===== src/rtl/afifo_rd_stream.sv =====
// -----------------------------------------------------------------------------
// afifo_rd_stream
//
// Read-side companion of the async FIFO. Reads words from the FIFO read port
// (fixed read latency RL), buffers the returned words in a small circular
// buffer, and presents them downstream as a valid/ready stream.
//
// Reads are only issued while the buffer has room for every word already
// requested, so backpressure never loses data. A steady 1 word/cycle flow is
// sustained while m_ready is held high.
//
// Parameters
//   DW           data width, equal to the FIFO data width
//   RL           FIFO read latency in cycles, from fifo_ren to fifo_rvld (1..4)
//
// Ports
//   rclk         read-domain clock
//   rrst         asynchronous active-low reset
//   rd_en        1 = allow new FIFO reads; 0 = stop issuing, keep draining
//   fifo_nempty  FIFO holds at least one readable word
//   fifo_ren     FIFO read enable
//   fifo_rdata   FIFO read data, qualified by fifo_rvld
//   fifo_rvld    FIFO read data valid, RL cycles after fifo_ren
//   m_valid      stream data valid
//   m_data       stream data
//   m_ready      stream ready from downstream
//   inflight     reads issued whose data has not yet returned
//   occ          words currently held in the return buffer
//   err_rvld     sticky flag: fifo_rvld seen while no read was outstanding
// -----------------------------------------------------------------------------
module afifo_rd_stream #(
  parameter int DW = 64,
  parameter int RL = 2
) (
  input  logic          rclk,
  input  logic          rrst,
  input  logic          rd_en,
  input  logic          fifo_nempty,
  output logic          fifo_ren,
  input  logic [DW-1:0] fifo_rdata,
  input  logic          fifo_rvld,
  output logic          m_valid,
  output logic [DW-1:0] m_data,
  input  logic          m_ready,
  output logic [2:0]    inflight,
  output logic [2:0]    occ,
  output logic          err_rvld
);

  // One buffer slot per read that can be outstanding during the read
  // latency, plus slack so the credit check never stalls a full-rate stream.
  localparam int DEPTH = RL + 2;
  localparam int PW    = $clog2(DEPTH);

  logic [DW-1:0] mem [DEPTH];
  logic [PW-1:0] wr_ptr;
  logic [PW-1:0] rd_ptr;

  logic       pop;
  logic       push;
  logic       unexp_rvld;
  logic [3:0] credit_used;
  logic [2:0] inflight_next;
  logic [2:0] occ_next;

  // Circular pointer increment, wrapping at DEPTH (not a power of two in
  // general).
  function automatic logic [PW-1:0] ptr_inc(input logic [PW-1:0] p);
    return (p == PW'(DEPTH - 1)) ? '0 : p + PW'(1);
  endfunction

  // Handshake decode, read credit and next-state counters.
  // A word being popped this cycle frees its slot immediately, which is what
  // keeps fifo_ren continuously high at full throughput; this makes fifo_ren
  // combinational from m_ready. fifo_ren is also gated by the reset so that no
  // read can be issued while the block is held in reset.
  always_comb begin
    pop           = m_valid & m_ready;
    push          = fifo_rvld & (inflight != 3'd0);
    unexp_rvld    = fifo_rvld & (inflight == 3'd0);
    credit_used   = {1'b0, inflight} + {1'b0, occ} - {3'b000, pop};
    fifo_ren      = rrst & rd_en & fifo_nempty & (credit_used < 4'(DEPTH));
    inflight_next = inflight + {2'b00, fifo_ren} - {2'b00, push};
    occ_next      = occ + {2'b00, push} - {2'b00, pop};
  end

  // Return buffer storage, pointers, counters and the sticky error flag.
  // An unexpected rvld is dropped entirely: it neither writes the buffer nor
  // decrements inflight, so the counter cannot wrap below zero.
  always_ff @(posedge rclk or negedge rrst) begin
    if (!rrst) begin
      inflight <= '0;
      occ      <= '0;
      wr_ptr   <= '0;
      rd_ptr   <= '0;
      err_rvld <= 1'b0;
      for (int i = 0; i < DEPTH; i++) begin
        mem[i] <= '0;
      end
    end else begin
      inflight <= inflight_next;
      occ      <= occ_next;
      if (push) begin
        mem[wr_ptr] <= fifo_rdata;
        wr_ptr      <= ptr_inc(wr_ptr);
      end
      if (pop) begin
        rd_ptr <= ptr_inc(rd_ptr);
      end
      if (unexp_rvld) begin
        err_rvld <= 1'b1;
      end
    end
  end

  // The stream head is read straight out of registered storage; it only
  // changes on a pop or a push into an empty buffer, so m_data stays stable
  // while the downstream stalls.
  always_comb begin
    m_valid = (occ != 3'd0);
    m_data  = mem[rd_ptr];
  end

endmodule


===== config.mk =====
export PLATFORM = asap7
export DESIGN_NAME = afifo_rd_stream
export DESIGN_NICKNAME = d
export VERILOG_FILES = /design/src/rtl/afifo_rd_stream.sv
export SDC_FILE = /design/constraint.sdc
export NUM_CORES = 1
export LEC_CHECK = 0
export ABC_AREA = 1
export BUFFER_PORTS_ARGS = -buffer_cell BUFx2_ASAP7_75t_R
export CORE_MARGIN = 1
export CORE_UTILIZATION = 64
export CORNER = BC
export DETAILED_ROUTE_END_ITERATION = 10
export PLACE_DENSITY = 0.9
export SYNTH_ARGS = -nofsm -noshare
export SYNTH_HDL_FRONTEND = slang
export SYNTH_SLANG_ARGS = --single-unit

===== constraint.sdc =====
# times in ps, capacitances in fF
create_clock -name rclk -period 510 [get_ports rclk]
set_clock_uncertainty 20 [all_clocks]
set_input_delay 25.5 -clock rclk [delete_from_list [all_inputs] [get_ports rclk]]
set_output_delay 25.5 -clock rclk [all_outputs]
set_load 5 [all_outputs]

Word level (Yosys, flattened, before mapping)
Cells that the tools add are included.
Word-level totals
  bits in registers: 267
  bits in latches: 0
  bits in writable memories: 0
  bits in read-only memories: 0
  input bits: 70
  output and inout bits: 73
  word-level logic and storage cells: 43
  memories kept: 0
Cells by class
  add/sub/neg operators: 8
  multipliers: 0
  divide/modulo/power cells: 0
  $lt $le $gt $ge: 4
  eq/ne operators: 2
  shifts and indexed selects: 0
  mux-type cells: 8
  bitwise operators: 8
  reductions and logical operators: 4
Operators with widths (count)
  256-bit bitwise mux: 1
  64-bit two-way mux: 3
  64-bit binary-select mux with 2-bit select: 1
  64-bit demux with 2-bit select: 1
  3-bit by 1-bit adder with 3-bit output: 2
  1-bit bitwise AND: 6
  3-bit >= comparator (second input constant): 2
  2-bit NOT with 3-bit output: 2
  3-bit nonzero test: 2
  3-bit by 1-bit subtractor with 3-bit output: 2
  2-bit by 1-bit adder with 2-bit output (second input constant): 2
  3-bit by 3-bit adder with 4-bit output: 1
  2-bit equality test (second input constant): 2
  4-bit by 3-bit less-than comparator with 1-bit output (second input constant): 1
  2-bit two-way mux: 2
  4-bit by 1-bit subtractor with 4-bit output: 1
  3-bit logical NOT: 1
  3-bit by 1-bit less-than comparator with 1-bit output (second input constant): 1
  1-bit logical AND: 1

Depth between registers and ports, before layout
Gate-level depths: netlist (run 1).
  word-level depth: 7
  depth in mapped cells: 9
  gate-level depth less buffers: 9

Worst setup path after synthesis (run 1)
Ideal clock, no wire load.
  kind: reg-to-reg
  from: register occ[0]
  to: register inflight[2]
  setup time: 14.7 ps
  arrival: 212.5 ps
  path slack: 262.8 ps
  cell stages (with the launch flop): 9
  path buffers: 0
  clock period less this slack: 247.2 ps
  path through: DFFASRHQNx1 -> INVx1 -> OAI21x1 -> OAI21x1 -> INVx1 -> NOR2x1 -> NAND2x1 -> FAx1 -> MAJx2
Between the ends
  longest elaborated chain between the ends: 7
  elaborated cells on any way between the ends: 8
  classes of those cells: add/sub: 4; order compare: 1; bitwise: 2; reduce/logical: 1
RTL lines
  start: declaration: RTL line 46  | output logic [2:0] occ,
  start signal: assignment: RTL line 102  | occ <= occ_next;
  parallel branches: the longest is 2 deep, another holds 3-bit by 3-bit adder with 4-bit output
  4-bit by 1-bit subtractor with 4-bit output (*): RTL line 81  | credit_used = {1'b0, inflight} + {1'b0, occ} - {3'b000, pop};
  4-bit by 3-bit less-than comparator with 1-bit output (*): RTL line 82  | fifo_ren = rrst & rd_en & fifo_nempty & (credit_used < 4'(DEPTH));
  1-bit bitwise AND (*): RTL line 82
  net fifo_ren: RTL line 39  | output logic fifo_ren,
  3-bit by 1-bit adder with 3-bit output (*): RTL line 83  | inflight_next = inflight + {2'b00, fifo_ren} - {2'b00, push};
  3-bit by 1-bit subtractor with 3-bit output (*): RTL line 83
  net inflight_next[2]: RTL line 63  | logic [2:0] inflight_next;
  end signal: assignment: RTL line 101  | inflight <= inflight_next;
  end: declaration: RTL line 45  | output logic [2:0] inflight,
Mark *: on every way through the listed nets, which the timed path passes.
A chain may end at the register's enable or synchronous reset.

Final worst setup path (run 1)
  from: register inflight[2]
  to: register mem[89] in the netlist's numbering
Between the ends
  longest elaborated chain between the ends: 2
RTL lines
  3-bit nonzero test: RTL line 79  | push = fifo_rvld & (inflight != 3'd0);
  1-bit bitwise AND: RTL line 79
  end signal: indexed assignment: RTL line 104  | mem[wr_ptr] <= fifo_rdata;
  end: declaration: RTL line 55  | logic [DW-1:0] mem [DEPTH];
No other way between the ends.

==> results.cfg, run 1 <==
[cells_and_area]
synthToLayoutAreaGrowth_pct = 29.8
fin_util_pct = 84.6
num_antenna_cells = 0
fill_cells = 1000
mostFrequentLayoutCells = BUFx2, AO21x1, DFFASRHQNx1, TIEHIx1, NOR2x1
layout_commonest_cell = BUFx2
nNetsFinal = 2106
seq_area_sq_um = 101
multi_input_area_sq_um = 78.9
drive_above_1_share_pct = 31.1

[die]
rows = 63
die_width_um = 19.2
core_area_sq_um = 292
dieArea_sq_um = 370
io-pin-count = 143
start_util_pct = 65.1
dieHeight_um = 19.2

[cts]
clk_latency_ps = 76
cts_resized = 0
cts.path.max_buffers = 3
htree_levels = 1
clock-sinks = 267
cts_tree = done
cts_made_buffers = 30
cts_root_buffer = BUFx4
clkTransAtPathRegs_ps = 13

[place]
buffer_ports.inserted = 142
place_ws_ps = 200
place_hpwl_um = 2180
finalWeightedCongestion = 0.555

[logic_synthesis]
synth_flop_cell = DFFASRHQNx1
synthXorXnorAreaFrac_pct = 0.590
synth.distinct_cells = 23
synthCells = 1269
ys_seq_elements = 267
syn_area_sq_um = 190
synthAdderAreaFrac_pct = 0.284
synth-compound-area-share_pct = 24.2
synth-async-reset-ratio_pct = 100
synth.avg_cell_area_sq_um = 0.150
synth-seq-area-share_pct = 53.2
synth_comb_area_leader = compound AO/OA/AOI/OAI gates
synthSimpleGateAreaFrac_pct = 16.3
yosys_warnings = 1

[routing]
wl_per_cell_um = 2.24
drt_iter0_markers = 521
vias_per_cell = 7.17
drt_first_pass_iters = 6
dr_total_vias = 15600
wl_um = 4900
m2_length_um = 1310
drc = 0
m3_length_um = 2650
ant_nets = 0
m4WireLength_um = 717

[power]
switching_share_pct = 40.2
pwr-share-seq_pct = 32.3
power_leakage_nw = 111
ir_worst_vdd_uv = 8960
comb_power_share_pct = 54.2
switching_power_mw = 2.11
intPower_mw = 3.14
clkPwrFrac_pct = 13.4
power.density_nw_per_um2 = 21300

[setup_path]
worstPathBufferInverterCount = 2
slowest_delay_ps = 59
path_max_fanout = 60
startpoint_type = flop
path_class = flop to flop
required_ps = 548
cp_slowest_cell = DFFASRHQNx1
path_cells = NAND2x2, OAI21x1, NOR2x2, BUFx6f, NOR2x1, AO21x1, BUFx2
crit_family = simple AND/OR/NAND/NOR gates
cp_data_arrival_time_ps = 393
crit_path_end_kind = flop

[grt]
grt_pass1_wl_um = 7470
globalRouteOverflowTotal = 0
first_global_vias = 14600
grt_max_degree = 131
track_usage_pct = 15.4

[timing]
whs_ps = 3.91
finalSetupTns_ps = 0
final.period_utilization_pct = 69.6
finalMaxSlewViolations = 0
worst_slew_pin_slew_ps = 261
rsz0062_at_grt = no
min_period_ps = 355
fmax_ghz = 2.82
relSlewSlack_pct = 18.4
finalSetupViolations = 0
hold_viol_final = 0
setup_slack_ps = 155

[worst_hold_path]
hold_class = input port to async pin

[outcome]
status = complete, no violations

[job]
max-cap-violations = 0
==> metal layers <==
layer | track usage [%] | share of wire, % | vias up
M4 | 2.78 | 15 | 196
M6 | 0 | 0 | 0
M5 | 3.64 | 4.5 | 2
M3 | 35.1 | 54 | 1695
M2 | 33.6 | 27 | 8255
M7 | 0 | 0 | -
M1 | - | - | 5496
==> tightest hold or removal path, cell delays in order <==
cell	delay (ps)
BUFx2	10
BUFx2	11
BUFx2	11
BUFx2	12
BUFx5	18
BUFx6f	38
==> cell usage after synthesis, types with 2 or more instances <==
cell type	instances	area [sq um]
AND2x2	2	0.175
AO21x1	514	45.0
AOI21x1	2	0.233
BUFx2	47	3.43
BUFx3	22	1.92
BUFx4f	5	0.583
BUFx6f	24	3.50
DFFASRHQNx1	267	101
FAx1	2	0.408
INVx1	17	0.744
NAND2x1	77	6.74
NAND3x1	2	0.321
NOR2x1	267	23.4
OAI21x1	6	0.700
XOR2x2	7	1.12
==> sequential cells by signal, summed over array words and instances (netlist names) <==
signal and count:
wr_ptr 2, inflight 3, rd_ptr 2, occ 3, err_rvld 1, mem 256
==> metrics by stage <==
step / power, mW / std cells / area (sq um)
global route: 5.38 / 2182 / 247
global placement: 4.20 / 1720 / 208
detailed placement: 4.25 / 1721 / 209
floorplan: 3.85 / 1535 / 202
finish: 5.25 / 2182 / 247
CTS: 5.11 / 2133 / 243
==> timing repair <==
action,4_1_cts,5_1_grt
endpoints found under the setup margin,0,0
hold buffers,358,49
endpoints found under the hold margin,338,36
setup buffers,0,0
==> cell families (layout without fill, tap and decap cells) <==
family / after synthesis / in the layout
AO/OA/AOI/OAI: 523 / 523
AND/OR/NAND/NOR: 352 / 352
flip-flops: 267 / 267
buffers and inverters: 116 / 637
XOR/XNOR: 7 / 7
adder cells (fa/ha/maj): 3 / 3
other: 1 / 267
==> path summary, 6_finish.rpt <==
path | startpoint | slack (ps) | end | depth (start not counted)
max | inflight[2] | 155 | mem[89] | 7
min | rrst | 4 | mem[65] | 6
max in group asynchronous | rrst | 371 | mem[142] | 6
max reg2reg | inflight[2] | 155 | mem[89] | 7
min in group rclk | fifo_rdata[3] | 6 | mem[67] | 7
min reg2reg | err_rvld | 29 | err_rvld | 2
==> power by group through the flow <==
| stage | combinational (mW) | sequential [mW] | clock [mW] |
|---|---|---|---|
| floorplan | 2.19 | 1.65 | 0 |
| global placement | 2.52 | 1.68 | 0 |
| detailed placement | 2.56 | 1.69 | 0 |
| CTS | 2.73 | 1.67 | 0.699 |
| global route | 2.94 | 1.71 | 0.729 |
| finish | 2.85 | 1.70 | 0.705 |
==> area by class of cell <==
cell class / instances / share of cell area, %
Inverter: 18 / 0.354
Clock inverter: 1 / 0.0295
Clock buffer: 53 / 3.43
Tap cell: 126 / 1.49
Sequential cell: 267 / 41.0
Multi-Input combinational cell: 885 / 31.9
Timing Repair Buffer: 565 / 17.0
Tie cell: 267 / 4.73
No activity file was read; power rests on OpenSTA's default activity.
==> inputs of run 2 (changes only) <==
Settings changed: ABC_AREA 1 to 0, CORE_UTILIZATION 64 to 60, PLACE_DENSITY 0.9 to 0.85.
Clock period 510 ps to 340 ps, I/O delays scaled along.
==> results.cfg, run 2 <==
[routing]
drt_first_pass_iters = 4
drt_iter0_markers = 467
drc = 0
ant_nets = 0
dr_total_vias = 15700
wl_per_cell_um = 1.92
vias_per_cell = 6.64
wl_um = 4550

[cells_and_area]
fin_util_pct = 78.7
num_antenna_cells = 0
layout_commonest_cell = BUFx2
largestRegisters = mem (256), inflight (3), occ (3)
mostFrequentLayoutCells = BUFx2, NOR2x1, DFFASRHQNx1, TIEHIx1, AO21x2
drive_above_1_share_pct = 44.7
largest_reg_flops = 256
synthToLayoutAreaGrowth_pct = 28.6
largest-register = mem
nNetsFinal = 2292

[cts]
cts.path.max_buffers = 3
clock-sinks = 267
clkTransAtPathRegs_ps = 12
cts_made_buffers = 30
clk_latency_ps = 76
cts_setup_buffers = 0
htree_levels = 1
cts_tree = done
cts_root_buffer = BUFx4

[place]
buffer_ports.inserted = 142
place_hpwl_um = 2310
finalWeightedCongestion = 0.556
place_ws_ps = 86.3

[setup_path]
path_class = flop to output port
worstPathBufferInverterCount = 2
crit_family = compound AO/OA/AOI/OAI gates
crit_path_end_kind = output port
path_max_fanout = 96
path_cells = BUFx8, OA211x2, AO21x1, BUFx2
cp_slowest_cell = OA211x2
startpoint_type = flop
required_ps = 303
cp_data_arrival_time_ps = 335
slowest_delay_ps = 62

[logic_synthesis]
yosys.area.top_type = DFFASRHQNx1
syn_area_sq_um = 203
ys_top_cells_by_count = NOR2x1, DFFASRHQNx1, AO21x2, AO21x1, INVx1
synthCells = 1379
synth_flop_cell = DFFASRHQNx1
synthTopCellsByArea = DFFASRHQNx1, NOR2x1, AO21x2, AO21x1, OA211x2
synth.avg_cell_area_sq_um = 0.147
yosys.area.top_type_share_pct = 49.8
yosys_warnings = 1
yosysMostFrequentCell = NOR2x1
ys_seq_elements = 267
synth-seq-area-share_pct = 49.8
synth-async-reset-ratio_pct = 100
synth.distinct_cells = 26

[power]
power.density_nw_per_um2 = 30500
ir_worst_vdd_uv = 11500
power_leakage_nw = 122

[grt]
track_usage_pct = 12.7
first_global_vias = 14700
globalRouteOverflowTotal = 0
grt_max_degree = 97
grt_pass1_wl_um = 7010

[die]
core_area_sq_um = 332
start_util_pct = 61.2
rows = 67
dieArea_sq_um = 416
dieHeight_um = 20.4
die_width_um = 20.4
io-pin-count = 143

[timing]
rsz0062_at_grt = no
setup_slack_ps = -32.1
final.period_utilization_pct = 109
min_period_ps = 372
finalSetupViolations = 14
finalMaxSlewViolations = 0
worst_slew_pin_slew_ps = 260
whs_ps = 3.15
relSlewSlack_pct = 18.7
hold_viol_final = 0
fmax_ghz = 2.69

[job]
max-cap-violations = 0

[outcome]
violations = setup timing
status = finished with violations

[worst_hold_path]
hold_class = input port to async pin
## run 2: cell types whose count changed after synthesis, sizes merged, moves of 3 or more
cell | previous run | this run
OA211 | 0 | 66
NAND2 | 78 | 67
AND4 | 0 | 5
XNOR2 | 0 | 7
XOR2 | 7 | 2
AO21 | 514 | 385
INV | 18 | 143
NOR2 | 268 | 319
OAI21 | 6 | 1
AND3 | 1 | 4
## run 2: area by class of cell
type	count	area [sq um]
repair buffers	643	48.3
flip-flops and latches	267	101
clock buffers	48	7.60
multi-input cells	868	82.4
well taps	134	3.91
inverters	143	6.25
tie cells	267	11.7
fillers	1346	70.7
## run 2: what timing repair did
item | 4_1_cts | 5_1_grt
gates resized for setup | 0 | 1
hold endpoints to repair | 378 | 64
endpoints found under the setup margin | 0 | 10
hold buffers | 381 | 93
## run 2: through the flow
step	cell area, sq um	TNS, ps	cells	total power, mW
floorplan	215	0	1645	6.13
global placement	219	0	1848	6.54
detailed placement	219	0	1848	6.60
CTS	255	0	2277	7.82
global route	261	0	2370	8.19
finish	261	-337	2370	7.97
## run 2: logic make-up after synthesis
family | Yosys count | share of synthesized area [%]
AO/OA/AOI/OAI | 454 | 22.1
XOR/XNOR | 9 | 0.710
adder cells (fa/ha/maj) | 3 | 0.265
buffers and inverters | 243 | 9.65
flip-flops | 267 | 49.8
other | 1 | 0.0215
AND/OR/NAND/NOR | 402 | 17.5
## run 2: layer usage
metal,share of wire (%),vias up,global-route usage (%),wire length [um]
M1,-,5857,-,-
M7,0,-,0,0
M5,3.5,2,2.76,160
M2,30,8413,28.1,1380
M3,53,1299,28.1,2410
M6,0,0,0,0
M4,13,172,2.80,589
## run 2: worst register-to-register path, stage delays in order, from the launching register on
cell	delay (ps)
DFFASRHQNx1	58
NAND3x2	31
AND4x2	33
BUFx6f	31
AO21x2	85
BUFx2	14
## run 2: final timing paths
check                           slack, ps  depth (start not counted)          end   startpoint
worst max-delay path                  -32                          4   m_data[59]    rd_ptr[1]
worst min-delay path                    3                          7     mem[200]         rrst
worst max register to register         52                          5     mem[238]  inflight[1]
max in group asynchronous             216                          7      mem[40]         rrst
worst min register to register         20                          1     err_rvld     err_rvld
min in group rclk                       7                          7  inflight[1]  fifo_nempty
## run 2: report_power, final
group	internal [mW]	total [mW]	switching [mW]
clock	0.568	0.978	0.410
combinational	2.25	4.41	2.15
sequential	2.06	2.58	0.525
==> inputs of run 3 (changes only) <==
Settings changed: RECOVER_POWER set to 25.
==> results.cfg, run 3 (synthesized netlist as in run 2, its figures left out) <==
[die]
dieArea_sq_um = 416
core_area_sq_um = 332
start_util_pct = 61.2
rows = 67
io-pin-count = 143
dieHeight_um = 20.4
die_width_um = 20.4

[cts]
cts_root_buffer = BUFx4
cts.path.max_buffers = 3
htree_levels = 1
clk_latency_ps = 76
clock-sinks = 267
clkTransAtPathRegs_ps = 12
cts_tree = done
cts_made_buffers = 30

[worst_hold_path]
hold_class = input port to async pin

[cells_and_area]
largest-register = mem
synthToLayoutAreaGrowth_pct = 28.5
largestRegisters = mem (256), inflight (3), occ (3)
layout_commonest_cell = BUFx2
mostFrequentLayoutCells = BUFx2, NOR2x1, DFFASRHQNx1, TIEHIx1, AO21x2
drive_above_1_share_pct = 44.7
fin_area_sq_um = 261
num_antenna_cells = 0
nNetsFinal = 2292
largest_reg_flops = 256

[setup_path]
cp.depth = 4
crit_path_end_kind = output port
worstPathBufferInverterCount = 2
slowest_delay_ps = 62
worstReg2RegStart = inflight[1]
path_max_fanout = 96
cp_data_arrival_time_ps = 338
path_cells = BUFx8, OA211x2, AO21x1, BUFx2
startpoint_type = flop
cp_slowest_cell = OA211x2
crit_family = compound AO/OA/AOI/OAI gates
required_ps = 303
reg2reg_slack_ps = 52
reg2regPathDepth = 5
rr_endpoint = mem[238]
path_class = flop to output port

[timing]
setup_slack_ps = -34.8
rsz0062_at_grt = no
hold_viol_final = 0
finalSetupViolations = 14
finalMaxSlewViolations = 62
whs_ps = 5.83
relSlewSlack_pct = -7.33
final.period_utilization_pct = 110
worst_slew_pin_slew_ps = 343
min_period_ps = 375
fmax_ghz = 2.67

[power]
intPower_mw = 4.88
switching_power_mw = 3.09
ir_worst_vdd_uv = 11500
clkPwrFrac_pct = 12.3
pwr-share-seq_pct = 32.4
comb_power_share_pct = 55.3
switching_share_pct = 38.8
power_leakage_nw = 122
power.density_nw_per_um2 = 30500

[routing]
vias_per_cell = 6.64
wl_um = 4550
drt_iter0_markers = 471
wl_per_cell_um = 1.92
ant_nets = 0
dr_total_vias = 15700
drc = 0
drt_first_pass_iters = 4

[job]
max-cap-violations = 0

[place]
place_hpwl_um = 2310
finalWeightedCongestion = 0.556
buffer_ports.inserted = 142
placed_area_sq_um = 219

[grt]
globalRouteOverflowTotal = 0
grtUsagem3_pct = 28.1
gr-max-usage-layer = M3
grtUsagem2_pct = 28.1
m4_usage_pct = 2.80
first_global_vias = 14700
grt_max_degree = 97
track_usage_pct = 12.7
grt_pass1_wl_um = 7010

[outcome]
violations = slew limit, setup timing
status = finished with violations
-- run 3: cell types whose count changed in the layout (fill, tap and decap cells not counted) --
cell,delta
BUFx2,+3
BUFx3,-2
BUFx4,+1
BUFx5,-1
BUFx6f,-1
-- run 3: worst reg2reg max path, stage delays in order (launching register included) --
cell         delay (ps)
DFFASRHQNx1          58
NAND3x2              31
AND4x2               33
BUFx6f               31
AO21x2               85
BUFx2                14
-- run 3: area by class of cell --
class / count / area, sq um
Clock buffer: 48 / 7.60
Fill cell: 1350 / 70.8
Tap cell: 134 / 3.91
Sequential cell: 267 / 101
Inverter: 143 / 6.25
Tie cell: 267 / 11.7
Multi-Input combinational cell: 868 / 82.4
Timing Repair Buffer: 643 / 48.2
-- run 3: how the worst max path moves through the flow --
stage,from,endpoint,slack (ps)
global route,rd_ptr[1],m_data[62],2
global placement,occ[1],occ[2],91
finish,rd_ptr[1],m_data[59],-35
detailed placement,occ[1],occ[2],86
floorplan,occ[1],occ[2],96
CTS,rd_ptr[1],m_data[63],22
-- run 3: timing repair --
action	CTS	global route
setup buffers	0	0
setup endpoints to repair	0	10
hold endpoints to repair	378	64
gates resized for setup	0	1
hold buffers	381	93
-- run 3: metrics by stage --
stage                     util (%)  worst slack (ps)  total power, mW  instances  setup TNS [ps]
final                         78.7             -34.8             7.97       2370            -373
after global routing          78.7              2.09             8.19       2370               0
after CTS                     76.7              21.8             7.82       2277               0
after detailed placement      66.0              86.3             6.60       1848               0
after global placement        66.0              91.3             6.54       1848               0
after floorplan                  -              95.5             6.13       1645               0
-- run 3: power by group through the flow --
stage          logic (mW)  clock network, mW  registers (mW)
2_1_floorplan        3.60                  0            2.53
3_3_place_gp         3.97                  0            2.57
3_5_place_dp         4.01                  0            2.59
4_1_cts              4.28              0.976            2.57
5_1_grt              4.56               1.01            2.61
6_report             4.41              0.979            2.58
-- run 3: layer usage --
layer	vias up	share of wire, %	routed length [um]
M6	0	0	0
M1	5857	-	-
M5	2	3.5	160
M4	172	13	590
M2	8411	30	1380
M7	-	0	0
M3	1299	53	2410
